==> src/rtl/result_skid_16_if.sv <==
// result_skid_16_if: upstream/downstream handshake bundle for the 16-bit result skid buffer
interface result_skid_16_if;
  logic        in_valid;
  logic [15:0] in_data;
  logic        in_ready;
  logic        out_valid;
  logic [15:0] out_data;
  logic        out_ready;
  logic        zero_flag;
  logic        neg_flag;
  logic [7:0]  xfer_count;
  modport master (
    output in_valid, in_data, out_ready,
    input  in_ready, out_valid, out_data, zero_flag, neg_flag, xfer_count
  );
  modport slave (
    input  in_valid, in_data, out_ready,
    output in_ready, out_valid, out_data, zero_flag, neg_flag, xfer_count
  );
endinterface

==> src/rtl/result_skid_16.sv <==
// result_skid_16: 2-entry skid buffer for inverter results; RESULT_SKID_FLAGS_EN enables zero/neg flags
module result_skid_16 (
  input logic             clk,
  input logic             rst_n,
  result_skid_16_if.slave bus
);
  typedef enum logic [1:0] {EMPTY, ONE, TWO} state_t;
  state_t      state, state_nx;
  logic [15:0] head, tail, head_nx, tail_nx;
  logic [7:0]  cnt;
  logic        in_xfer, out_xfer;
  // handshake outputs decode the state register only, so ready never follows out_ready
  assign bus.in_ready   = state != TWO;
  assign bus.out_valid  = state != EMPTY;
  assign bus.out_data   = bus.out_valid ? head : 16'h0000;
  assign bus.xfer_count = cnt;
  assign in_xfer        = bus.in_valid && bus.in_ready;
  assign out_xfer       = bus.out_valid && bus.out_ready;
`ifdef RESULT_SKID_FLAGS_EN
  assign bus.zero_flag = bus.out_valid && head == 16'h0000;
  assign bus.neg_flag  = bus.out_valid && head[15];
`else
  assign bus.zero_flag = 1'b0;
  assign bus.neg_flag  = 1'b0;
`endif
  always_comb begin
    state_nx = state;
    head_nx  = head;
    tail_nx  = tail;
    case (state)
      EMPTY: begin
        state_nx = in_xfer ? ONE : EMPTY;
        head_nx  = in_xfer ? bus.in_data : head;
      end
      ONE: begin
        state_nx = in_xfer == out_xfer ? ONE : in_xfer ? TWO : EMPTY;
        head_nx  = in_xfer && out_xfer ? bus.in_data : head;
        tail_nx  = in_xfer ? bus.in_data : tail;
      end
      TWO: begin
        state_nx = out_xfer ? ONE : TWO;
        head_nx  = out_xfer ? tail : head;
      end
      default: state_nx = EMPTY;
    endcase
  end
  always_ff @(posedge clk) begin
    if (!rst_n) begin
      state <= EMPTY;
      head  <= 16'h0000;
      tail  <= 16'h0000;
      cnt   <= 8'h00;
    end else begin
      state <= state_nx;
      head  <= head_nx;
      tail  <= tail_nx;
      if (out_xfer) cnt <= cnt + 8'd1;
    end
  end
endmodule

==> src/flat_wrapper.sv <==
// flat-port wrapper written by rule: the top's interface ports become plain ports
module result_skid_16_flat 
  (clk, rst_n, bus_in_valid, bus_in_data, bus_out_ready, bus_in_ready, bus_out_valid, bus_out_data, bus_zero_flag, bus_neg_flag, bus_xfer_count);
  result_skid_16_if bus_i ();
  input logic clk;
  input logic rst_n;
  input wire logic [$bits(bus_i.in_valid)-1:0] bus_in_valid;
  input wire logic [$bits(bus_i.in_data)-1:0] bus_in_data;
  input wire logic [$bits(bus_i.out_ready)-1:0] bus_out_ready;
  output wire logic [$bits(bus_i.in_ready)-1:0] bus_in_ready;
  output wire logic [$bits(bus_i.out_valid)-1:0] bus_out_valid;
  output wire logic [$bits(bus_i.out_data)-1:0] bus_out_data;
  output wire logic [$bits(bus_i.zero_flag)-1:0] bus_zero_flag;
  output wire logic [$bits(bus_i.neg_flag)-1:0] bus_neg_flag;
  output wire logic [$bits(bus_i.xfer_count)-1:0] bus_xfer_count;
  assign bus_i.in_valid = bus_in_valid;
  assign bus_i.in_data = bus_in_data;
  assign bus_i.out_ready = bus_out_ready;
  assign bus_in_ready = bus_i.in_ready;
  assign bus_out_valid = bus_i.out_valid;
  assign bus_out_data = bus_i.out_data;
  assign bus_zero_flag = bus_i.zero_flag;
  assign bus_neg_flag = bus_i.neg_flag;
  assign bus_xfer_count = bus_i.xfer_count;
  result_skid_16 u_core (.clk(clk), .rst_n(rst_n), .bus(bus_i));
endmodule
==> config.mk <==
export PLATFORM = asap7
export DESIGN_NAME = result_skid_16_flat
export DESIGN_NICKNAME = d
export VERILOG_FILES = /design/src/rtl/result_skid_16_if.sv /design/src/rtl/result_skid_16.sv /design/src/flat_wrapper.sv
export SDC_FILE = /design/constraint.sdc
export NUM_CORES = 1
export LEC_CHECK = 0
export ABC_CLOCK_PERIOD_IN_PS = 341
export BUFFER_PORTS_ARGS = -buffer_cell BUFx2_ASAP7_75t_R
export CAP_MARGIN = 20
export CORE_AREA = 1.2 1.2 9.3 9.5
export CORNER = WC
export DETAILED_ROUTE_END_ITERATION = 8
export DIE_AREA = 0 0 10.5 10.7
export PLACE_DENSITY = 0.78
export SLEW_MARGIN = 15
export SYNTH_ARGS = -nofsm -noshare
export SYNTH_HDL_FRONTEND = slang
export SYNTH_SLANG_ARGS = --single-unit
==> constraint.sdc <==
# times in ps, capacitances in fF
create_clock -name clk -period 341 [get_ports clk]
set_clock_uncertainty 20 [all_clocks]
set_input_delay 68.2 -clock clk [delete_from_list [all_inputs] [get_ports clk]]
set_output_delay 68.2 -clock clk [all_outputs]
set_load 1 [all_outputs]
==> flow_metrics.tcl, run 1 <==
set metrics [dict create \
    dp_slack_ps -37.08 \
    critPathMaxFanout 4 \
    layout_common_cells "BUFx2 (57), DFFHQNx1 (42), OA211x2 (33)" \
    internal_power_w 0.0001856 \
    ant_nets 0 \
    gp_congestion 0.5425 \
    max-slew-margin-rel_pct 58.96 \
    hpwlAfterDp_um 431.4 \
    hold_viol 0 \
    switching_share_pct 26.57 \
    io-pin-count 48 \
    final_net_count 351 \
    initial_core_util_pct 48.21 \
    synthArstFlopShare_pct 0 \
    drt_iter0_markers 46 \
    ys_warn_count 1 \
    power_density_mw_per_mm2 6147 \
    critical_path_class "reg2reg" \
    cp.required_ps 405 \
    fillCellCount 330 \
    clkSinkCount 42 \
    ys_types 24 \
    cts_made_buffers 5 \
    clockBufferDepth 2 \
    p_seq_share_pct 51.0 \
    syn_avg_cell_area_sq_um 0.1208 \
    dieHeight_um 10.70 \
    die_x_um 10.50 \
    pwr-share-comb_pct 23.8 \
    wl_m2_um 244 \
    syn_area_sq_um 31.42 \
    die-area_sq_um 112.4 \
    core_area_sq_um 65.17 \
    wl_per_cell_um 1.559 \
    endpoint_kind "flop" \
    hold_slack_ps 7.832 \
    cp-start-kind "flop" \
    wl_um 611 \
    grt_max_degree 27 \
    setup_viol 63 \
    dr_total_vias 2410 \
    ir_worst_vdd_mv 1.998 \
    ys_seq_area_share_pct 38.98 \
    slew_violations 0 \
    final_common_cell "BUFx2" \
    p_leak_nw 602.8 \
    globalRouteTotalUtil_pct 6.661 \
    cts.clk_slew.worst_paths_ps 61 \
    ys.flop_type "DFFHQNx1" \
    final.setup.worst_slack_ps -62.50 \
    rows 30 \
    multiInputGateArea_sq_um 16.07 \
    finalPower_w 0.0002536 \
    finalCoreUtilization_pct 63.29 \
    fin_setup_tns_ps -2632 \
    drv_cap 0 \
    m3WireLength_um 290 \
    clockRootBuffer "BUFx2" \
    port-buffer-count 45 \
    tightest_slew_ps 131.3 \
    firstDrtPassIters 2 \
    hold_class "in2reg" \
    crit_arrival_ps 468 \
    ff_latch_area_sq_um 12.25 \
    antenna_cells 0 \
    synth-seq-cells 42 \
    p_switching_w 0.00006738 \
    cts_tree "done" \
    rsz0062_at_grt "yes" \
    syn2layout_area_growth_pct 31.28 \
    violations "negative setup slack" \
    synth_cells 260 \
    min_period_ps 403.5 \
    drive_gt1_share_pct 57.23 \
    vias_per_cell 6.148 \
    htreeDepth 2 \
    grt_pass1_wl_um 974 \
    dr_wl_m4_um 44 \
    max_freq_mhz 2478 \
    clk_latency_ps 80 \
    status "finished with violations" \
    drc 0 \
    grt_pass1_vias 2231 \
    power_frac_clock_pct 25.2 \
    grt_overflow 0 \
    period_share_pct 118.3 \
]
==> cell usage after synthesis (all sizes together) (2+ instances only) <==
cell type  count  share of area (%)
OR5            2               0.74
DFFHQN        42                 39
AND2           8                2.4
AO21          22                6.2
AND5           3                1.1
NAND2         19                5.3
OA211         33                 12
NOR2          33                9.2
INV           28                3.9
OA21          18                5.8
OAI21          2               0.74
BUF           36                9.1
OR3            4                1.1
AND3           5                1.4
==> final cells by class <==
type / count / share of cell area, %
Sequential cell: 42 / 29.69
Inverter: 28 / 3.252
Tap cell: 60 / 4.242
Tie cell: 2 / 0.2121
Multi-Input combinational cell: 155 / 38.95
Timing Repair Buffer: 97 / 21.81
Clock buffer: 8 / 1.838
==> critical path, stage by stage, from the launching register on <==
cell and delay (ps):
DFFHQNx1 100, AND2x4 49, BUFx2 34, BUFx6f 25, OR5x1 81, OR4x1 62, AO21x2 38
==> per-stage QoR <==
stage	area (sq um)	cells
global placement	35.95	357
CTS	39.51	386
finish	41.25	392
detailed placement	35.95	357
global route	41.25	392
floorplan	32.06	261
==> worst paths after layout <==
check | from | to | slack [ps] | cells past startpoint
setup / recovery | u_core.state[0]$_SDFF_PN0_ | u_core.bus.xfer_count[7]$_SDFFE_PN0P_ | -62 | 6
hold / removal | bus_in_data[11] | u_core.tail[11]$_SDFFE_PN0P_ | 8 | 2
setup reg to reg | u_core.state[0]$_SDFF_PN0_ | u_core.bus.xfer_count[7]$_SDFFE_PN0P_ | -62 | 6
hold reg to reg | u_core.bus.xfer_count[4]$_SDFFE_PN0P_ | u_core.bus.xfer_count[4]$_SDFFE_PN0P_ | 96 | 2
==> logic make-up after synthesis <==
kind of cell,synth area share (%)
AND/OR/NAND/NOR,21.86
flip-flops,38.98
XOR/XNOR,0.5104
buffers and inverters,13.09
AO/OA/AOI/OAI,25.43
other,0.1392
==> flip-flops by register name (all words and copies together), names as in the netlist <==
register / flops
u_core.tail: 16
u_core.head: 16
u_core.bus.xfer_count: 8
u_core.state: 2
==> repair_timing <==
| item | in CTS | in global routing |
|---|---|---|
| hold buffers | 1 | 0 |
| setup buffers | 15 | 6 |
| gates cloned | 5 | 0 |
| pin swaps | 8 | 7 |
| resized for setup | 48 | 36 |
| hold endpoints to repair | 1 | 0 |
| setup endpoints to repair | 58 | 66 |
==> power groups by stage <==
stage                     registers (W)  clock network [W]   logic, W
after floorplan                0.000133                  0  0.0000422
after global placement         0.000134                  0  0.0000468
after detailed placement       0.000134                  0  0.0000473
after CTS                      0.000129          0.0000638  0.0000557
after global routing           0.000130          0.0000672  0.0000632
final                          0.000129          0.0000638  0.0000604
==> metal layers <==
| metal | vias to the layer above | track usage (%) | part of all wire (%) |
|---|---|---|---|
| M1 | 994 | - | - |
| M2 | 1247 | 14.75 | 40 |
| M3 | 137 | 13.05 | 47 |
| M4 | 32 | 1.686 | 7.2 |
| M5 | 0 | 2.959 | 5.1 |
| M6 | 0 | 0 | 0 |
| M7 | - | 0 | 0 |
Power figures use the tool's default switching activity.
==> run 2: changes to the inputs <==
--- a/config.mk
+++ b/config.mk
@@ -8,10 +8,12 @@
 export ABC_CLOCK_PERIOD_IN_PS = 341
 export BUFFER_PORTS_ARGS = -buffer_cell BUFx2_ASAP7_75t_R
 export CAP_MARGIN = 20
-export CORE_AREA = 1.2 1.2 9.3 9.5
+export CELL_PAD_IN_SITES_DETAIL_PLACEMENT = 0
+export CELL_PAD_IN_SITES_GLOBAL_PLACEMENT = 2
+export CORE_AREA = 1.2 1.2 11.4 11.6
 export CORNER = WC
 export DETAILED_ROUTE_END_ITERATION = 8
-export DIE_AREA = 0 0 10.5 10.7
+export DIE_AREA = 0 0 12.6 12.8
 export PLACE_DENSITY = 0.78
 export SLEW_MARGIN = 15
 export SYNTH_ARGS = -nofsm -noshare
==> constraint.sdc (replaced) <==
# times in ps, capacitances in fF
create_clock -name clk -period 341 [get_ports clk]
set_clock_uncertainty 20 [all_clocks]
set_input_delay 51.15 -clock clk [delete_from_list [all_inputs] [get_ports clk]]
set_output_delay 51.15 -clock clk [all_outputs]
set_load 1 [all_outputs]
==> flow_metrics.tcl, run 2 (synthesized netlist as in run 1, its figures left out) <==
set metrics [dict create \
    max-slew-margin-rel_pct 70.74 \
    dr_total_vias 2370 \
    die_x_um 12.60 \
    ir_worst_vdd_mv 1.942 \
    wl_per_cell_um 1.616 \
    grt_pass1_vias 2359 \
    clkSinkCount 42 \
    clk_latency_ps 84 \
    period_share_pct 121.0 \
    dp_slack_ps -39.23 \
    rows 37 \
    violations "negative setup slack" \
    tightest_slew_ps 93.64 \
    max_freq_mhz 2424 \
    rsz0062_at_grt "yes" \
    hold_class "in2reg" \
    clockBufferDepth 2 \
    drv_cap 0 \
    final.setup.worst_slack_ps -71.51 \
    htreeDepth 2 \
    drive_gt1_share_pct 57.57 \
    hpwlAfterDp_um 427.6 \
    place_area_sq_um 36.41 \
    die-area_sq_um 161.3 \
    cp-start-kind "flop" \
    final_common_cell "BUFx2" \
    fin_setup_tns_ps -3318 \
    final_net_count 356 \
    layout_common_cells "BUFx2 (72), DFFHQNx1 (42), OA211x2 (33)" \
    grt_pass1_wl_um 1058 \
    syn2layout_area_growth_pct 32.90 \
    power_density_mw_per_mm2 6114 \
    crit_arrival_ps 341 \
    status "finished with violations" \
    hold_slack_ps 3.663 \
    ant_nets 0 \
    cts_tree "done" \
    slew_violations 0 \
    p_leak_nw 582.5 \
    min_period_ps 412.5 \
    cts.clk_slew.worst_paths_ps 66 \
    endpoint_kind "output port" \
    hold_viol 0 \
    cp.required_ps 270 \
    cts_made_buffers 5 \
    grt_max_degree 41 \
    firstDrtPassIters 3 \
    dieHeight_um 12.80 \
    wl_um 664 \
    drt_iter0_markers 37 \
    setup_viol 59 \
    critPathMaxFanout 5 \
    antenna_cells 0 \
    core_area_sq_um 101.4 \
    final_area_sq_um 41.76 \
    port-buffer-count 45 \
    grt_overflow 0 \
    globalRouteTotalUtil_pct 4.998 \
    io-pin-count 48 \
    critical_path_class "reg2out" \
    vias_per_cell 5.766 \
    gp_congestion 0.5182 \
    clockRootBuffer "BUFx2" \
    initial_core_util_pct 30.98 \
    drc 0 \
]
-- run 2: worst paths after layout --
kind | startpoint | endpoint | slack (ps) | cells after the start
setup / recovery | u_core.state[1]$_SDFF_PN0_ | bus_out_valid | -72 | 5
hold / removal | rst_n | u_core.bus.xfer_count[6]$_SDFFE_PN0P_ | 4 | 3
setup reg to reg | u_core.state[1]$_SDFF_PN0_ | u_core.bus.xfer_count[7]$_SDFFE_PN0P_ | -69 | 7
hold reg to reg | u_core.head[1]$_SDFFE_PN0P_ | u_core.head[1]$_SDFFE_PN0P_ | 96 | 2
-- run 2: layout make-up --
class | count | area, sq um
Clock buffer | 6 | 0.5686
Clock inverter | 2 | 0.1895
Fill cell | 547 | 59.66
Inverter | 28 | 1.327
Multi-Input combinational cell | 153 | 15.92
Sequential cell | 42 | 12.25
Tap cell | 74 | 2.158
Tie cell | 2 | 0.08748
Timing Repair Buffer | 104 | 9.258
-- run 2: worst max-delay path, stage by stage, from the launching register on --
cell and delay, ps:
DFFHQNx1 118, AND2x4 54, BUFx6f 31, INVx4 11, BUFx6f 21, BUFx6f 20
-- run 2: power breakdown --
group          switching (W)  leakage (nW)  internal, W   total, W
combinational      0.0000254           458    0.0000342  0.0000600
sequential        0.00000587           112     0.000123   0.000129
clock              0.0000413          12.1    0.0000245  0.0000658
total              0.0000726           583     0.000182   0.000255
-- run 2: layer usage --
metal	routed length (um)	part of all wire (%)	track usage, %	vias to the layer above
M4	34	5.1	1.475	34
M1	-	-	-	1000
M5	33	5.0	2.150	0
M3	321	48	10.34	80
M6	0	0	0	0
M7	0	0	0	-
M2	275	41	10.34	1256
-- run 2: what timing repair did --
item                       4_1_cts  5_1_grt
setup buffers                    9        4
hold buffers                    16        0
gates resized for setup         52        9
hold endpoints to repair        16        0
cloned                           5        1
setup endpoints to repair       61       63
pin swaps                        9        7
-- run 2: stage by stage --
stage                     util (%)  std cells   power, W
after CTS                    40.43        406  0.0002559
after detailed placement     35.90        368  0.0001813
final                        41.17        411  0.0002553
after global routing         41.17        411  0.0002642
after global placement       35.90        368  0.0001811
after floorplan                  -        261  0.0001753
==> run 3: changes to the inputs <==
--- a/config.mk
+++ b/config.mk
@@ -10,10 +10,10 @@
 export CAP_MARGIN = 20
 export CELL_PAD_IN_SITES_DETAIL_PLACEMENT = 0
 export CELL_PAD_IN_SITES_GLOBAL_PLACEMENT = 2
-export CORE_AREA = 1.2 1.2 11.4 11.6
+export CORE_AREA = 1 1 11.2 11.4
 export CORNER = WC
 export DETAILED_ROUTE_END_ITERATION = 8
-export DIE_AREA = 0 0 12.6 12.8
+export DIE_AREA = 0 0 12.2 12.4
 export PLACE_DENSITY = 0.78
 export SLEW_MARGIN = 15
 export SYNTH_ARGS = -nofsm -noshare
==> flow_metrics.tcl, run 3 (synthesized netlist as in run 1, its figures left out) <==
set metrics [dict create \
    status "finished with violations" \
    violations "negative setup slack" \
    dp.cells 370 \
    layout_common_cells "BUFx2 (78), DFFHQNx1 (42), OA211x2 (33)" \
    dr_total_vias 2421 \
    period_share_pct 118.0 \
    clk_latency_ps 81 \
    power_density_mw_per_mm2 6331 \
    core_area_sq_um 104.2 \
    die_x_um 12.20 \
    max-slew-margin-rel_pct 61.33 \
    hpwlAfterDp_um 425.7 \
    final_cells 417 \
    hold_viol 0 \
    cp-start-kind "flop" \
    io-pin-count 48 \
    drv_cap 0 \
    critPathMaxFanout 14 \
    die-area_sq_um 151.3 \
    rows 38 \
    min-delay-start "rst_n" \
    grt_pass1_wl_um 1024 \
    cp.required_ps 404 \
    wl_per_cell_um 1.566 \
    reg2regPathDepth 6 \
    final_net_count 360 \
    dp_slack_ps -37.60 \
    max_freq_mhz 2486 \
    drt_iter0_markers 16 \
    crit_arrival_ps 465 \
    timing.rr.end "u_core.head[15]$_SDFFE_PN0P_" \
    syn2layout_area_growth_pct 34.29 \
    ant_nets 0 \
    antenna_cells 0 \
    cts.clk_slew.worst_paths_ps 61 \
    setup_viol 58 \
    endpoint_kind "flop" \
    rsz0062_at_grt "yes" \
    grt_pass1_vias 2302 \
    fillCellCount 532 \
    grt_overflow 0 \
    port-buffer-count 45 \
    clkSinkCount 42 \
    p_leak_nw 588.6 \
    clockRootBuffer "BUFx2" \
    final.setup.worst_slack_ps -61.25 \
    gp_congestion 0.5059 \
    min_period_ps 402.2 \
    multiInputGateArea_sq_um 15.86 \
    finalCoreUtilization_pct 40.51 \
    ff_latch_area_sq_um 12.25 \
    r2r_slack_ps -61 \
    cts_made_buffers 5 \
    slew_violations 0 \
    clockBufferDepth 2 \
    dieHeight_um 12.40 \
    globalRouteTotalUtil_pct 5.239 \
    tightest_slew_ps 123.7 \
    htreeDepth 2 \
    ir_worst_vdd_mv 2.510 \
    final_common_cell "BUFx2" \
    drc 0 \
    critical_path_class "reg2reg" \
    vias_per_cell 5.806 \
    drive_gt1_share_pct 57.48 \
    grt_max_degree 37 \
    initial_core_util_pct 30.17 \
    cts_tree "done" \
    worstHoldPathCells 3 \
    min_to "u_core.bus.xfer_count[0]$_SDFFE_PN0P_" \
    firstDrtPassIters 4 \
    regToRegStartpoint "u_core.state[0]$_SDFF_PN0_" \
    finalPower_w 0.0002671 \
    hold_class "in2reg" \
    fin_setup_tns_ps -2791 \
    wl_um 653 \
]
==> run 3: power by group <==
group	internal [W]	switching, W	leakage, nW	total [W]
Sequential	0.000123	0.00000573	112	0.000129
Combinational	0.0000342	0.0000256	460	0.0000603
Clock	0.0000381	0.0000395	16.6	0.0000776
==> run 3: metrics by stage <==
step	cell area (sq um)	hold WS [ps]
4_1_cts	41.63	3.941
2_1_floorplan	32.06	54.41
5_1_grt	42.19	0.9794
3_3_place_gp	36.44	78.95
6_report	42.19	6.822
3_5_place_dp	36.44	79.02
==> run 3: timing repair <==
action / in CTS / in global routing
setup buffers: 14 / 5
cloned: 4 / 0
resized for setup: 46 / 12
hold buffers: 17 / 0
hold endpoints to repair: 19 / 0
pin swaps: 10 / 4
setup endpoints to repair: 61 / 62
==> run 3: how the worst max path moves through the flow <==
stage / startpoint / end / cells after the start
final: u_core.state[0]$_SDFF_PN0_ / u_core.head[15]$_SDFFE_PN0P_ / 6
after global routing: u_core.state[0]$_SDFF_PN0_ / bus_out_data[2] / 4
after CTS: u_core.state[1]$_SDFF_PN0_ / u_core.head[2]$_SDFFE_PN0P_ / 6
after detailed placement: u_core.state[0]$_SDFF_PN0_ / u_core.tail[13]$_SDFFE_PN0P_ / 5
after global placement: u_core.state[0]$_SDFF_PN0_ / u_core.tail[10]$_SDFFE_PN0P_ / 5
after floorplan: u_core.state[0]$_SDFF_PN0_ / u_core.bus.xfer_count[7]$_SDFFE_PN0P_ / 5
==> run 3: per-layer routing <==
| metal | GRT usage [%] | vias to the layer above | wire length, um |
|---|---|---|---|
| M7 | 0 | - | 0 |
| M6 | 0 | 0 | 0 |
| M5 | 2.186 | 0 | 32 |
| M4 | 1.553 | 33 | 45 |
| M3 | 10.42 | 111 | 306 |
| M2 | 11.48 | 1269 | 268 |
| M1 | - | 1008 | - |
==> run 3: final cells by class <==
| class | instances | area share (%) |
|---|---|---|
| multi-input combinational | 153 | 37.59 |
| sequential | 42 | 29.03 |
| timing repair buffer | 108 | 22.53 |
| tap | 76 | 5.252 |
| inverter | 28 | 3.144 |
| clock buffer | 7 | 2.073 |
| tie | 2 | 0.2073 |
| clock inverter | 1 | 0.1728 |
==> run 3: worst max-delay path, cell delays in order, from the launching register on <==
cell and delay (ps):
DFFHQNx1 108, BUFx3 41, OA211x2 48, AO21x2 51, BUFx6f 40, OA211x2 57
OA21x2 37
